### src/rtl/period_meter_if.sv
// ============================================================================
// period_meter_if : counter/signal inputs and period result handshake bundle
// Revision 1.0
// ============================================================================
`default_nettype none

interface period_meter_if #(
    parameter int unsigned WIDTH = 32
);
    logic [WIDTH-1:0] counter_in;
    logic             sig_in;
    logic             enable;
    logic [WIDTH-1:0] period_out;
    logic             period_valid;
    logic             period_ready;
    logic             overrun;
    logic             timeout;

    modport master (
        input  counter_in, sig_in, enable, period_ready,
        output period_out, period_valid, overrun, timeout
    );

    modport slave (
        output counter_in, sig_in, enable, period_ready,
        input  period_out, period_valid, overrun, timeout
    );
endinterface

`default_nettype wire

### src/rtl/period_meter.sv
// ============================================================================
// period_meter : timestamps rising edges of an async input against a
//                free-running counter and reports the delta between edges
// Revision 1.0
// ============================================================================
`default_nettype none

module period_meter #(
    parameter int unsigned      WIDTH      = 32,
    parameter logic [WIDTH-1:0] MAX_PERIOD = {WIDTH{1'b1}}
) (
    input  logic           clk,
    input  logic           reset,
    period_meter_if.master bus
);

    typedef enum logic [1:0] {
        S_IDLE = 2'd0,
        S_ARM  = 2'd1,
        S_MEAS = 2'd2
    } state_t;

    state_t           state_q;
    logic             s1_q, s2_q, s3_q;
    logic [WIDTH-1:0] stamp_q;
    logic [WIDTH-1:0] period_q;
    logic             valid_q;
    logic             overrun_q;
    logic             timeout_q;

    logic             rise;
    logic [WIDTH-1:0] elapsed;
    logic             over_limit;
    logic             new_result;
    logic             expired;

    assign rise    = s2_q & ~s3_q;
    assign elapsed = bus.counter_in - stamp_q;

    // An all-ones limit can never be exceeded, so skip the comparator entirely
    generate
        if (MAX_PERIOD == {WIDTH{1'b1}}) begin : g_no_timeout
            assign over_limit = 1'b0;
        end else begin : g_timeout
            assign over_limit = (elapsed > MAX_PERIOD);
        end
    endgenerate

    assign new_result = bus.enable && (state_q == S_MEAS) && rise;
    assign expired    = bus.enable && (state_q == S_MEAS) && !rise && over_limit;

    always_ff @(posedge clk or posedge reset) begin
        if (reset) begin
            s1_q <= 1'b0;
            s2_q <= 1'b0;
            s3_q <= 1'b0;
        end else begin
            s1_q <= bus.sig_in;
            s2_q <= s1_q;
            s3_q <= s2_q;
        end
    end

    always_ff @(posedge clk or posedge reset) begin
        if (reset) begin
            state_q   <= S_IDLE;
            stamp_q   <= '0;
            period_q  <= '0;
            valid_q   <= 1'b0;
            overrun_q <= 1'b0;
            timeout_q <= 1'b0;
        end else begin
            // The output register keeps handshaking while disabled so a pending result can drain
            if (new_result) begin
                if (!valid_q || bus.period_ready) begin
                    period_q <= elapsed;
                    valid_q  <= 1'b1;
                end
            end else if (valid_q && bus.period_ready) begin
                valid_q <= 1'b0;
            end

            if (!bus.enable) begin
                state_q   <= S_IDLE;
                overrun_q <= 1'b0;
                timeout_q <= 1'b0;
            end else begin
                if (new_result && valid_q && !bus.period_ready) begin
                    overrun_q <= 1'b1;
                end
                if (expired) begin
                    timeout_q <= 1'b1;
                end
                case (state_q)
                    S_IDLE: state_q <= S_ARM;
                    S_ARM: begin
                        if (rise) begin
                            stamp_q <= bus.counter_in;
                            state_q <= S_MEAS;
                        end
                    end
                    S_MEAS: begin
                        if (rise) begin
                            stamp_q <= bus.counter_in;
                        end else if (expired) begin
                            state_q <= S_ARM;
                        end
                    end
                    default: state_q <= S_IDLE;
                endcase
            end
        end
    end

    assign bus.period_out   = period_q;
    assign bus.period_valid = valid_q;
    assign bus.overrun      = overrun_q;
    assign bus.timeout      = timeout_q;

endmodule

`default_nettype wire

### src/flat_wrapper.sv
// flat-port wrapper written by rule: the top's interface ports become plain ports
module period_meter_flat 
#(
    parameter int unsigned      WIDTH      = 32,
    parameter logic [WIDTH-1:0] MAX_PERIOD = {WIDTH{1'b1}}
)
  (clk, reset, bus_counter_in, bus_sig_in, bus_enable, bus_period_ready, bus_period_out, bus_period_valid, bus_overrun, bus_timeout);
  period_meter_if #(.WIDTH(WIDTH)) bus_i ();
  input  logic clk;
  input  logic reset;
  input wire logic [$bits(bus_i.counter_in)-1:0] bus_counter_in;
  input wire logic [$bits(bus_i.sig_in)-1:0] bus_sig_in;
  input wire logic [$bits(bus_i.enable)-1:0] bus_enable;
  input wire logic [$bits(bus_i.period_ready)-1:0] bus_period_ready;
  output wire logic [$bits(bus_i.period_out)-1:0] bus_period_out;
  output wire logic [$bits(bus_i.period_valid)-1:0] bus_period_valid;
  output wire logic [$bits(bus_i.overrun)-1:0] bus_overrun;
  output wire logic [$bits(bus_i.timeout)-1:0] bus_timeout;
  assign bus_i.counter_in = bus_counter_in;
  assign bus_i.sig_in = bus_sig_in;
  assign bus_i.enable = bus_enable;
  assign bus_i.period_ready = bus_period_ready;
  assign bus_period_out = bus_i.period_out;
  assign bus_period_valid = bus_i.period_valid;
  assign bus_overrun = bus_i.overrun;
  assign bus_timeout = bus_i.timeout;
  period_meter #(.WIDTH(WIDTH), .MAX_PERIOD(MAX_PERIOD)) u_core (.clk(clk), .reset(reset), .bus(bus_i));
endmodule
### config.mk
export PLATFORM = asap7
export DESIGN_NAME = period_meter_flat
export DESIGN_NICKNAME = d
export VERILOG_FILES = /design/src/rtl/period_meter_if.sv /design/src/rtl/period_meter.sv /design/src/flat_wrapper.sv
export SDC_FILE = /design/constraint.sdc
export NUM_CORES = 1
export LEC_CHECK = 0
export BUFFER_PORTS_ARGS = -buffer_cell BUFx2_ASAP7_75t_R
export CAP_MARGIN = 20
export CORE_MARGIN = 1
export CORE_UTILIZATION = 58
export CORNER = TC
export CTS_CLUSTER_DIAMETER = 8
export DETAILED_ROUTE_END_ITERATION = 12
export GPL_TIMING_DRIVEN = 0
export PLACE_DENSITY_LB_ADDON = 0.12
export SLEW_MARGIN = 20
export SYNTH_ARGS = -nofsm -noshare
export SYNTH_HDL_FRONTEND = slang
export SYNTH_SLANG_ARGS = --single-unit
### constraint.sdc
# times in ps, capacitances in fF
create_clock -name clk -period 590 [get_ports clk]
set_input_delay 118 -clock clk [delete_from_list [all_inputs] [get_ports clk]]
set_output_delay 118 -clock clk [all_outputs]
set_load 2 [all_outputs]
==> metrics.md, run 1 <==
| Metric | Value |
|---|---|
| Outcome | `finished clean` |
| CTS tree | `done` |
| Clock Sinks | `71` |
| Vias in the first global route | `5431` |
| Clock buffer depth | `2` |
| H-tree depth | `3` |
| GRT M4 Usage | `3.268%` |
| First-pass GRT wire length | `2541 microns` |
| RSZ-0062 raised after global routing | `no` |
| Routability cong. | `0.5794` |
| First-pass DRT Iterations | `4` |
| Final ANT Viol Nets | `0` |
| WP data arrival | `427 ps` |
| Commonest non-fill, non-tap cell in the layout | `BUFx2` |
| Reg clk slew, reported paths | `23 ps` |
| Least-Margin Pin Slew | `67.21 ps` |
| Synth warn | `1` |
| Port bufs | `69` |
| #FFs+latches synth | `71` |
| CP dominant cell by count | `OA21x2` |
| Layout Skew | `4.169 ps` |
| GRT Overall Usage | `10.88%` |
| Critical path peak fanout | `4` |
| Cell count after synthesis | `557` |
| Fin crit period | `379.4 ps` |
| Startpoint types | `register` |
| P&R area growth vs syn | `16.82%` |
| CP peak stage delay | `79 ps` |
| Final Hold Viols | `0` |
| Finished Core Util | `69.19%` |
| Leak pwr | `0.06854 uW` |
| Initial DRC Count | `129` |
| Number of cell rows | `42` |
| Cts hold-fix bufs | `0` |
| Vias per inst | `7.446` |
| WL/cell | `2.000 microns` |
| Worst Setup End Kind | `register` |
| Root Buffer | `BUFx4` |
| Die area | `183.4 sq um` |
| Residual DRC | `0` |
| Overall power | `641.6 uW` |
| Vias | `5942` |
| Seq/Total Area, Yosys | `34.84%` |
| Fmax | `2.636 GHz` |
| Cell variety after synth | `41` |
| M2 Use GR | `25.43%` |
| Diodes inserted | `0` |
| GRT Residual Overflow | `0` |
| Slowest cell on the critical path | `DFFASRHQNx1` |
| Top Usage Layer GRT | `M2` |
| CTS resizes | `0` |
| Max cap viols | `0` |
| Share of cells above drive strength 1 | `45.24%` |
| Core Region | `130.4 sq um` |
| Die width | `13.54 microns` |
| Starting density of the core | `59.23%` |
| Highest-count cells in the layout ignoring fill and taps | `84 x BUFx2, 71 x DFFASRHQNx1, 71 x TIEHIx1` |
| Largest net degree at the start of global routing | `38` |
| Final number of setup-violating endpoints | `0` |
| Setup bufs post-CTS | `0` |
| Clock latency at the later pin of the worst-skew pair | `65 ps` |
| Setup Crit Path Kind | `reg -> reg` |
| Min-Delay Path Class | `reg -> reg` |
| CTS buffer count | `9` |
| Fin nets | `747` |
| Pwr Density | `7109 mW/mm^2` |
| Fin crit share | `64.31%` |
| Filler cells | `764` |
| HPWL Detailed | `1258 microns` |
| GR Layer Usage M3 | `21.30%` |
| Post-Syn Area | `77.26 sq um` |
| Ports | `72` |
| CP bufs+invs | `1` |
| VDD IR max | `2871 uV` |
| Setup TNS | `0 ps` |
| Final Slew Violations | `0` |
| DRT Wirelength | `1596 microns` |
| CP delay by family, top | `compound AO/OA/AOI/OAI gates` |
| Req. time, crit path | `638 ps` |
| Critical Path, Cell by Cell | `INVx1 > FAx1 > MAJx2 > AND4x1 > OA211x2 > OA21x2 > AO221x1 > XOR2x2 > OA21x2` |
| Die height | `13.54 microns` |
| Avg Synthesized Cell Area | `0.1387 sq um` |
| Slew margin rel. | `79.00%` |
-- cell type report --
type | count | area, sq um | share of cell area (%)
Clock buffer | 12 | 1.443 | 1.599
Tap cell | 84 | 2.449 | 2.714
Inverter | 48 | 2.129 | 2.359
Tie cell | 72 | 3.149 | 3.489
Sequential cell | 71 | 26.91 | 29.82
Clock inverter | 4 | 0.3353 | 0.3716
Multi-Input combinational cell | 417 | 46.60 | 51.63
Timing Repair Buffer | 71 | 5.672 | 6.284
Buffer | 19 | 1.560 | 1.729
-- logic make-up after synthesis --
group / Yosys count / share of synthesized area (%)
AOI/OAI and AO/OA: 183 / 27.68
xor gates and xnor gates: 49 / 10.19
adders and majority gates: 11 / 1.963
buffers and inverters: 67 / 4.737
DFF: 71 / 34.84
other: 2 / 0.1132
and+or+nand+nor: 174 / 20.48
-- worst paths after layout --
| path | startpoint | depth (start not counted) | end | slack [ps] |
|---|---|---|---|---|
| max | u_core.stamp_q[1] | 9 | u_core.bus.period_out[22] | 211 |
| min | u_core.s1_q | 1 | u_core.s2_q | 46 |
| max reg2reg | u_core.stamp_q[1] | 9 | u_core.bus.period_out[22] | 211 |
| min reg2reg | u_core.s1_q | 1 | u_core.s2_q | 46 |
| max in group asynchronous | reset | 4 | u_core.stamp_q[18] | 456 |
| min in group asynchronous | reset | 3 | u_core.stamp_q[2] | 70 |
-- worst reg2reg max path: stages, from the launching register on --
cell and delay, ps:
DFFASRHQNx1 79, INVx1 26, FAx1 31, MAJx2 39
AND4x1 26, OA211x2 37, OA21x2 27, AO221x1 38
XOR2x2 39, OA21x2 21
-- power breakdown --
part / internal [uW] / switching (uW) / total [uW]
sequential: 175 / 36.3 / 211
combinational: 178 / 152 / 330
clock: 47.5 / 52.9 / 100
-- state kept, by name, indices dropped and copies added (netlist names) --
name	cells
u_core.state_q	2
u_core.s1_q	1
u_core.bus.period_valid	1
u_core.bus.overrun	1
u_core.bus.period_out	32
u_core.s2_q	1
u_core.stamp_q	32
u_core.s3_q	1
-- cell usage after synthesis (all sizes together) --
cell        n  area (sq um)
AOI22       1        0.1458
AOI221      5         1.021
TIELO       1       0.04374
MAJ        10         1.312
DFFASRHQN  71         26.91
AND4        8        0.8456
AND5        1        0.1166
FA          1        0.2041
OR4         5        0.5103
TIEHI       1       0.04374
AO31        2        0.4666
XNOR2      12         1.925
OA21       55         5.613
AOI211      6         1.050
AND2       46         4.024
AO22        4        0.5249
OAI21       6        0.6998
AO222       1        0.1750
NOR2       10        0.8748
BUF        19         1.560
OR3         6        0.5249
NAND3       4        0.6415
OA211      31         3.616
OR2        16         1.429
AO21       41         3.601
XOR2       37         5.949
AO32        2        0.2333
AO211       3        0.6998
NAND2      56         4.899
AND3       21         1.837
INV        48         2.100
OR5         1        0.1166
OA31        1        0.2187
AO221      14         2.041
AOI21      11         1.283
-- metrics by stage --
stage / hold slack (ps) / worst slack [ps] / instance area (sq um) / cells
5_1_grt: 48.41 / 201.5 / 90.25 / 798
3_3_place_gp: 49.52 / 154.8 / 87.80 / 780
2_1_floorplan: 46.63 / 199.4 / 80.32 / 627
6_report: 46.33 / 210.6 / 90.25 / 798
3_5_place_dp: 50.96 / 155.4 / 88.47 / 782
4_1_cts: 47.59 / 211.1 / 90.25 / 798
-- metal layers --
metal | wire length [microns] | up-vias
M7 | 0 | -
M6 | 1 | 0
M5 | 51 | 2
M4 | 180 | 65
M3 | 766 | 424
M2 | 596 | 3268
M1 | - | 2183
Power figures use the tool's default switching activity.
==> run 2, diff against run 1 <==
--- a/config.mk
+++ b/config.mk
@@ -5,10 +5,11 @@
 export SDC_FILE = /design/constraint.sdc
 export NUM_CORES = 1
 export LEC_CHECK = 0
+export ABC_AREA = 1
 export BUFFER_PORTS_ARGS = -buffer_cell BUFx2_ASAP7_75t_R
 export CAP_MARGIN = 20
 export CORE_MARGIN = 1
-export CORE_UTILIZATION = 58
+export CORE_UTILIZATION = 55
 export CORNER = TC
 export CTS_CLUSTER_DIAMETER = 8
 export DETAILED_ROUTE_END_ITERATION = 12
==> constraint.sdc (replaced) <==
# times in ps, capacitances in fF
create_clock -name clk -period 340 [get_ports clk]
set_input_delay 68 -clock clk [delete_from_list [all_inputs] [get_ports clk]]
set_output_delay 68 -clock clk [all_outputs]
set_load 2 [all_outputs]
==> run 2 against run 1 <==
- clock power is 62% higher
- non-clock buffer count up 21
- critical endpoint is now u_core.bus.period_out[16]
- flip-flop and latch count unchanged
- worst setup slack worse by 190 ps
- global-route usage decreased by 0.94 points
- fmax is 19% higher
- critical path depth unchanged
- sequential share of layout area down 5.6 points
- first-iteration DRC count is 34% lower
==> metrics.md, run 2 <==
| Metric | Value |
|---|---|
| Synth top cells by count | `103 x NOR2x1, 99 x INVx1, 95 x NAND2x1 (was 71 x DFFASRHQNx1, 56 x NAND2x1, 55 x OA21x2)` |
| Setup bufs post-CTS | `0 (unchanged)` |
| Vias per inst | `6.321 (was 7.446)` |
| Final std cells w/o fill | `1032 (was 798)` |
| Overall power | `1333 uW (was 641.6 uW)` |
| Post-synth ARST share | `100.0% (unchanged)` |
| Starting density of the core | `55.72% (was 59.23%)` |
| Final ANT Viol Nets | `0 (unchanged)` |
| Req. time, crit path | `388 ps (was 638 ps)` |
| P&R area growth vs syn | `13.38% (was 16.82%)` |
| Port bufs | `67 (was 69)` |
| Diodes inserted | `0 (unchanged)` |
| #FFs+latches synth | `71 (unchanged)` |
| VDD IR max | `3262 uV (was 2871 uV)` |
| Final number of setup-violating endpoints | `0 (unchanged)` |
| RSZ-0062 raised after global routing | `no (unchanged)` |
| Synth warn | `1 (unchanged)` |
| Cell count after synthesis | `778 (was 557)` |
| Die area | `235.4 sq um (was 183.4 sq um)` |
| Worst Setup End Kind | `register (unchanged)` |
| Synth top area share | `27.48% (was 34.84%)` |
| Layout Skew | `4.651 ps (was 4.169 ps)` |
| Final worst slack | `22.41 ps (was 210.6 ps)` |
| CTS buffer count | `9 (unchanged)` |
| Synth area leader | `DFFASRHQNx1 (unchanged)` |
| Number of cell rows | `49 (was 42)` |
| Outcome | `finished clean (unchanged)` |
| Count leader, synth | `NOR2x1 (was DFFASRHQNx1)` |
| Commonest non-fill, non-tap cell in the layout | `NOR2x1 (was BUFx2)` |
| Die height | `15.34 microns (was 13.54 microns)` |
| Cell variety after synth | `34 (was 41)` |
| WL/cell | `1.753 microns (was 2.000 microns)` |
| Vias in the first global route | `6248 (was 5431)` |
| WP data arrival | `365 ps (was 427 ps)` |
| DRT Wirelength | `1809 microns (was 1596 microns)` |
| Ports | `72 (unchanged)` |
| Clock latency at the later pin of the worst-skew pair | `65 ps (about the same)` |
| Avg Synthesized Cell Area | `0.1259 sq um (was 0.1387 sq um)` |
| Fmax | `3.149 GHz (was 2.636 GHz)` |
| Synth area leaders | `DFFASRHQNx1 27%, NOR2x1 9.2%, NAND2x1 8.5% (was DFFASRHQNx1 35%, XOR2x2 7.5%, OA21x2 7.3%)` |
| First-pass GRT wire length | `2969 microns (was 2541 microns)` |
| Leak pwr | `0.07621 uW (was 0.06854 uW)` |
| Clock Sinks | `71 (unchanged)` |
| Reg clk slew, reported paths | `24 ps (was 23 ps)` |
| Place WS | `16.84 ps (was 155.4 ps)` |
| Final Hold Viols | `0 (unchanged)` |
| CTS tree | `done (unchanged)` |
| Root Buffer | `BUFx4 (unchanged)` |
| GRT Residual Overflow | `0 (unchanged)` |
| Area after DPL | `109.4 sq um (was 88.47 sq um)` |
| GRT Overall Usage | `9.946% (was 10.88%)` |
| HPWL Detailed | `1549 microns (was 1258 microns)` |
| Post-Syn Area | `97.93 sq um (was 77.26 sq um)` |
| Setup TNS | `0 ps (unchanged)` |
| Setup Crit Path Kind | `reg -> reg (unchanged)` |
| Fin crit period | `317.6 ps (was 379.4 ps)` |
| Max cap viols | `0 (unchanged)` |
| Placed cell count | `1015 (was 782)` |
| Most common flop cell mapped by yosys | `DFFASRHQNx1 (unchanged)` |
| Seq/Total Area, Yosys | `27.48% (was 34.84%)` |
| First-pass DRT Iterations | `3 (was 4)` |
| Design Area, Final | `111.0 sq um (was 90.25 sq um)` |
| Least-Margin Pin Slew | `68.84 ps (was 67.21 ps)` |
| Final Slew Violations | `0 (unchanged)` |
| Largest net degree at the start of global routing | `36 (was 38)` |
| Pwr Density | `12010 mW/mm^2 (was 7109 mW/mm^2)` |
| Share of cells above drive strength 1 | `30.19% (was 45.24%)` |
| Fin crit share | `93.41% (was 64.31%)` |
| Clock buffer depth | `2 (unchanged)` |
| H-tree depth | `3 (unchanged)` |
| Core Region | `175.7 sq um (was 130.4 sq um)` |
| Slew margin rel. | `78.49% (was 79.00%)` |
| Critical path peak fanout | `4 (unchanged)` |
| Die width | `15.34 microns (was 13.54 microns)` |
| Min-Delay Path Class | `in -> async (was reg -> reg)` |
| Highest-count cells in the layout ignoring fill and taps | `103 x NOR2x1, 98 x INVx1, 95 x NAND2x1 (was 84 x BUFx2, 71 x DFFASRHQNx1, 71 x TIEHIx1)` |
| Initial DRC Count | `85 (was 129)` |
| Fin nets | `967 (was 747)` |
| Routability cong. | `0.5908 (was 0.5794)` |
| Residual DRC | `0 (unchanged)` |
| Reg2Reg Setup Slack | `22 ps (was 211 ps)` |
| Vias | `6523 (was 5942)` |
| Startpoint types | `register (unchanged)` |
## run 2: changes by cell type after synthesis, sizes merged, moves of 17 or more
cell / before / now
NOR2: 10 / 121
NAND2: 56 / 118
OAI21: 6 / 66
INV: 48 / 105
AOI21: 11 / 65
OA21: 55 / 4
OA211: 31 / 1
BUF: 19 / 41
AND3: 21 / 2
AND2: 46 / 29
AO21: 41 / 58
## run 2: logic make-up after synthesis
kind of cell	count (synthesis)	synth area share, %
other cells	2	0.08933
flops	71	27.48
fa+ha+maj	1	0.2084
compound gates	198	22.05
buf+inv	146	8.918
xor+xnor	77	12.74
simple gates	283	28.51
## run 2: per-stage QoR
stage                     utilization (%)  hold WS [ps]
after floorplan                         -         46.63
after global placement              61.87         47.13
after detailed placement            62.25         47.57
after CTS                           63.18         3.656
after global routing                63.18         1.489
final                               63.18         6.065
## run 2: worst max-delay path: stages (launching register included)
cell and delay (ps):
DFFASRHQNx1 77, INVx1 23, FAx1 39, INVx1 24, OAI21x1 27, INVx1 15, OAI21x1 23, AO21x1 27
XOR2x1 24, AO21x1 19
## run 2: area by class of cell
class / count / area [sq um]
flip-flops and latches: 71 / 26.91
tie cells: 72 / 3.149
fillers: 968 / 64.71
repair buffers: 70 / 5.599
multi-input cells: 559 / 62.20
clock buffers: 11 / 1.166
inverters: 105 / 4.709
well taps: 98 / 2.858
plain buffers: 41 / 4.053
clock inverters: 5 / 0.3937
## run 2: final timing paths
kind	end	cells after the start	from
max	u_core.bus.period_out[16]	9	u_core.stamp_q[1]
min in group clk	u_core.s1_q	2	bus_sig_in
min reg2reg	u_core.s2_q	1	u_core.s1_q
max in group asynchronous	u_core.stamp_q[17]	3	reset
min	u_core.bus.period_out[15]	2	reset
max reg2reg	u_core.bus.period_out[16]	9	u_core.stamp_q[1]
## run 2: metal layers
| metal | up-vias | track usage (%) | wire (microns) |
|---|---|---|---|
| M6 | 0 | 0 | 0 |
| M7 | - | 0 | 0 |
| M1 | 2618 | - | - |
| M4 | 39 | 2.147 | 139 |
| M3 | 280 | 19.92 | 877 |
| M5 | 0 | 2.657 | 46 |
| M2 | 3586 | 23.79 | 745 |
## run 2: power by group
group	switching (uW)	total [uW]	internal, uW
logic	516	887	371
registers	25.5	285	259
clock network	95.5	162	66.8
total	637	1330	697
## run 2: repair_timing
item                       in CTS  in global routing
hold buffers                    1                  0
gates resized for setup         0                  0
setup endpoints to repair       0                  0
hold endpoints to repair        1                  0
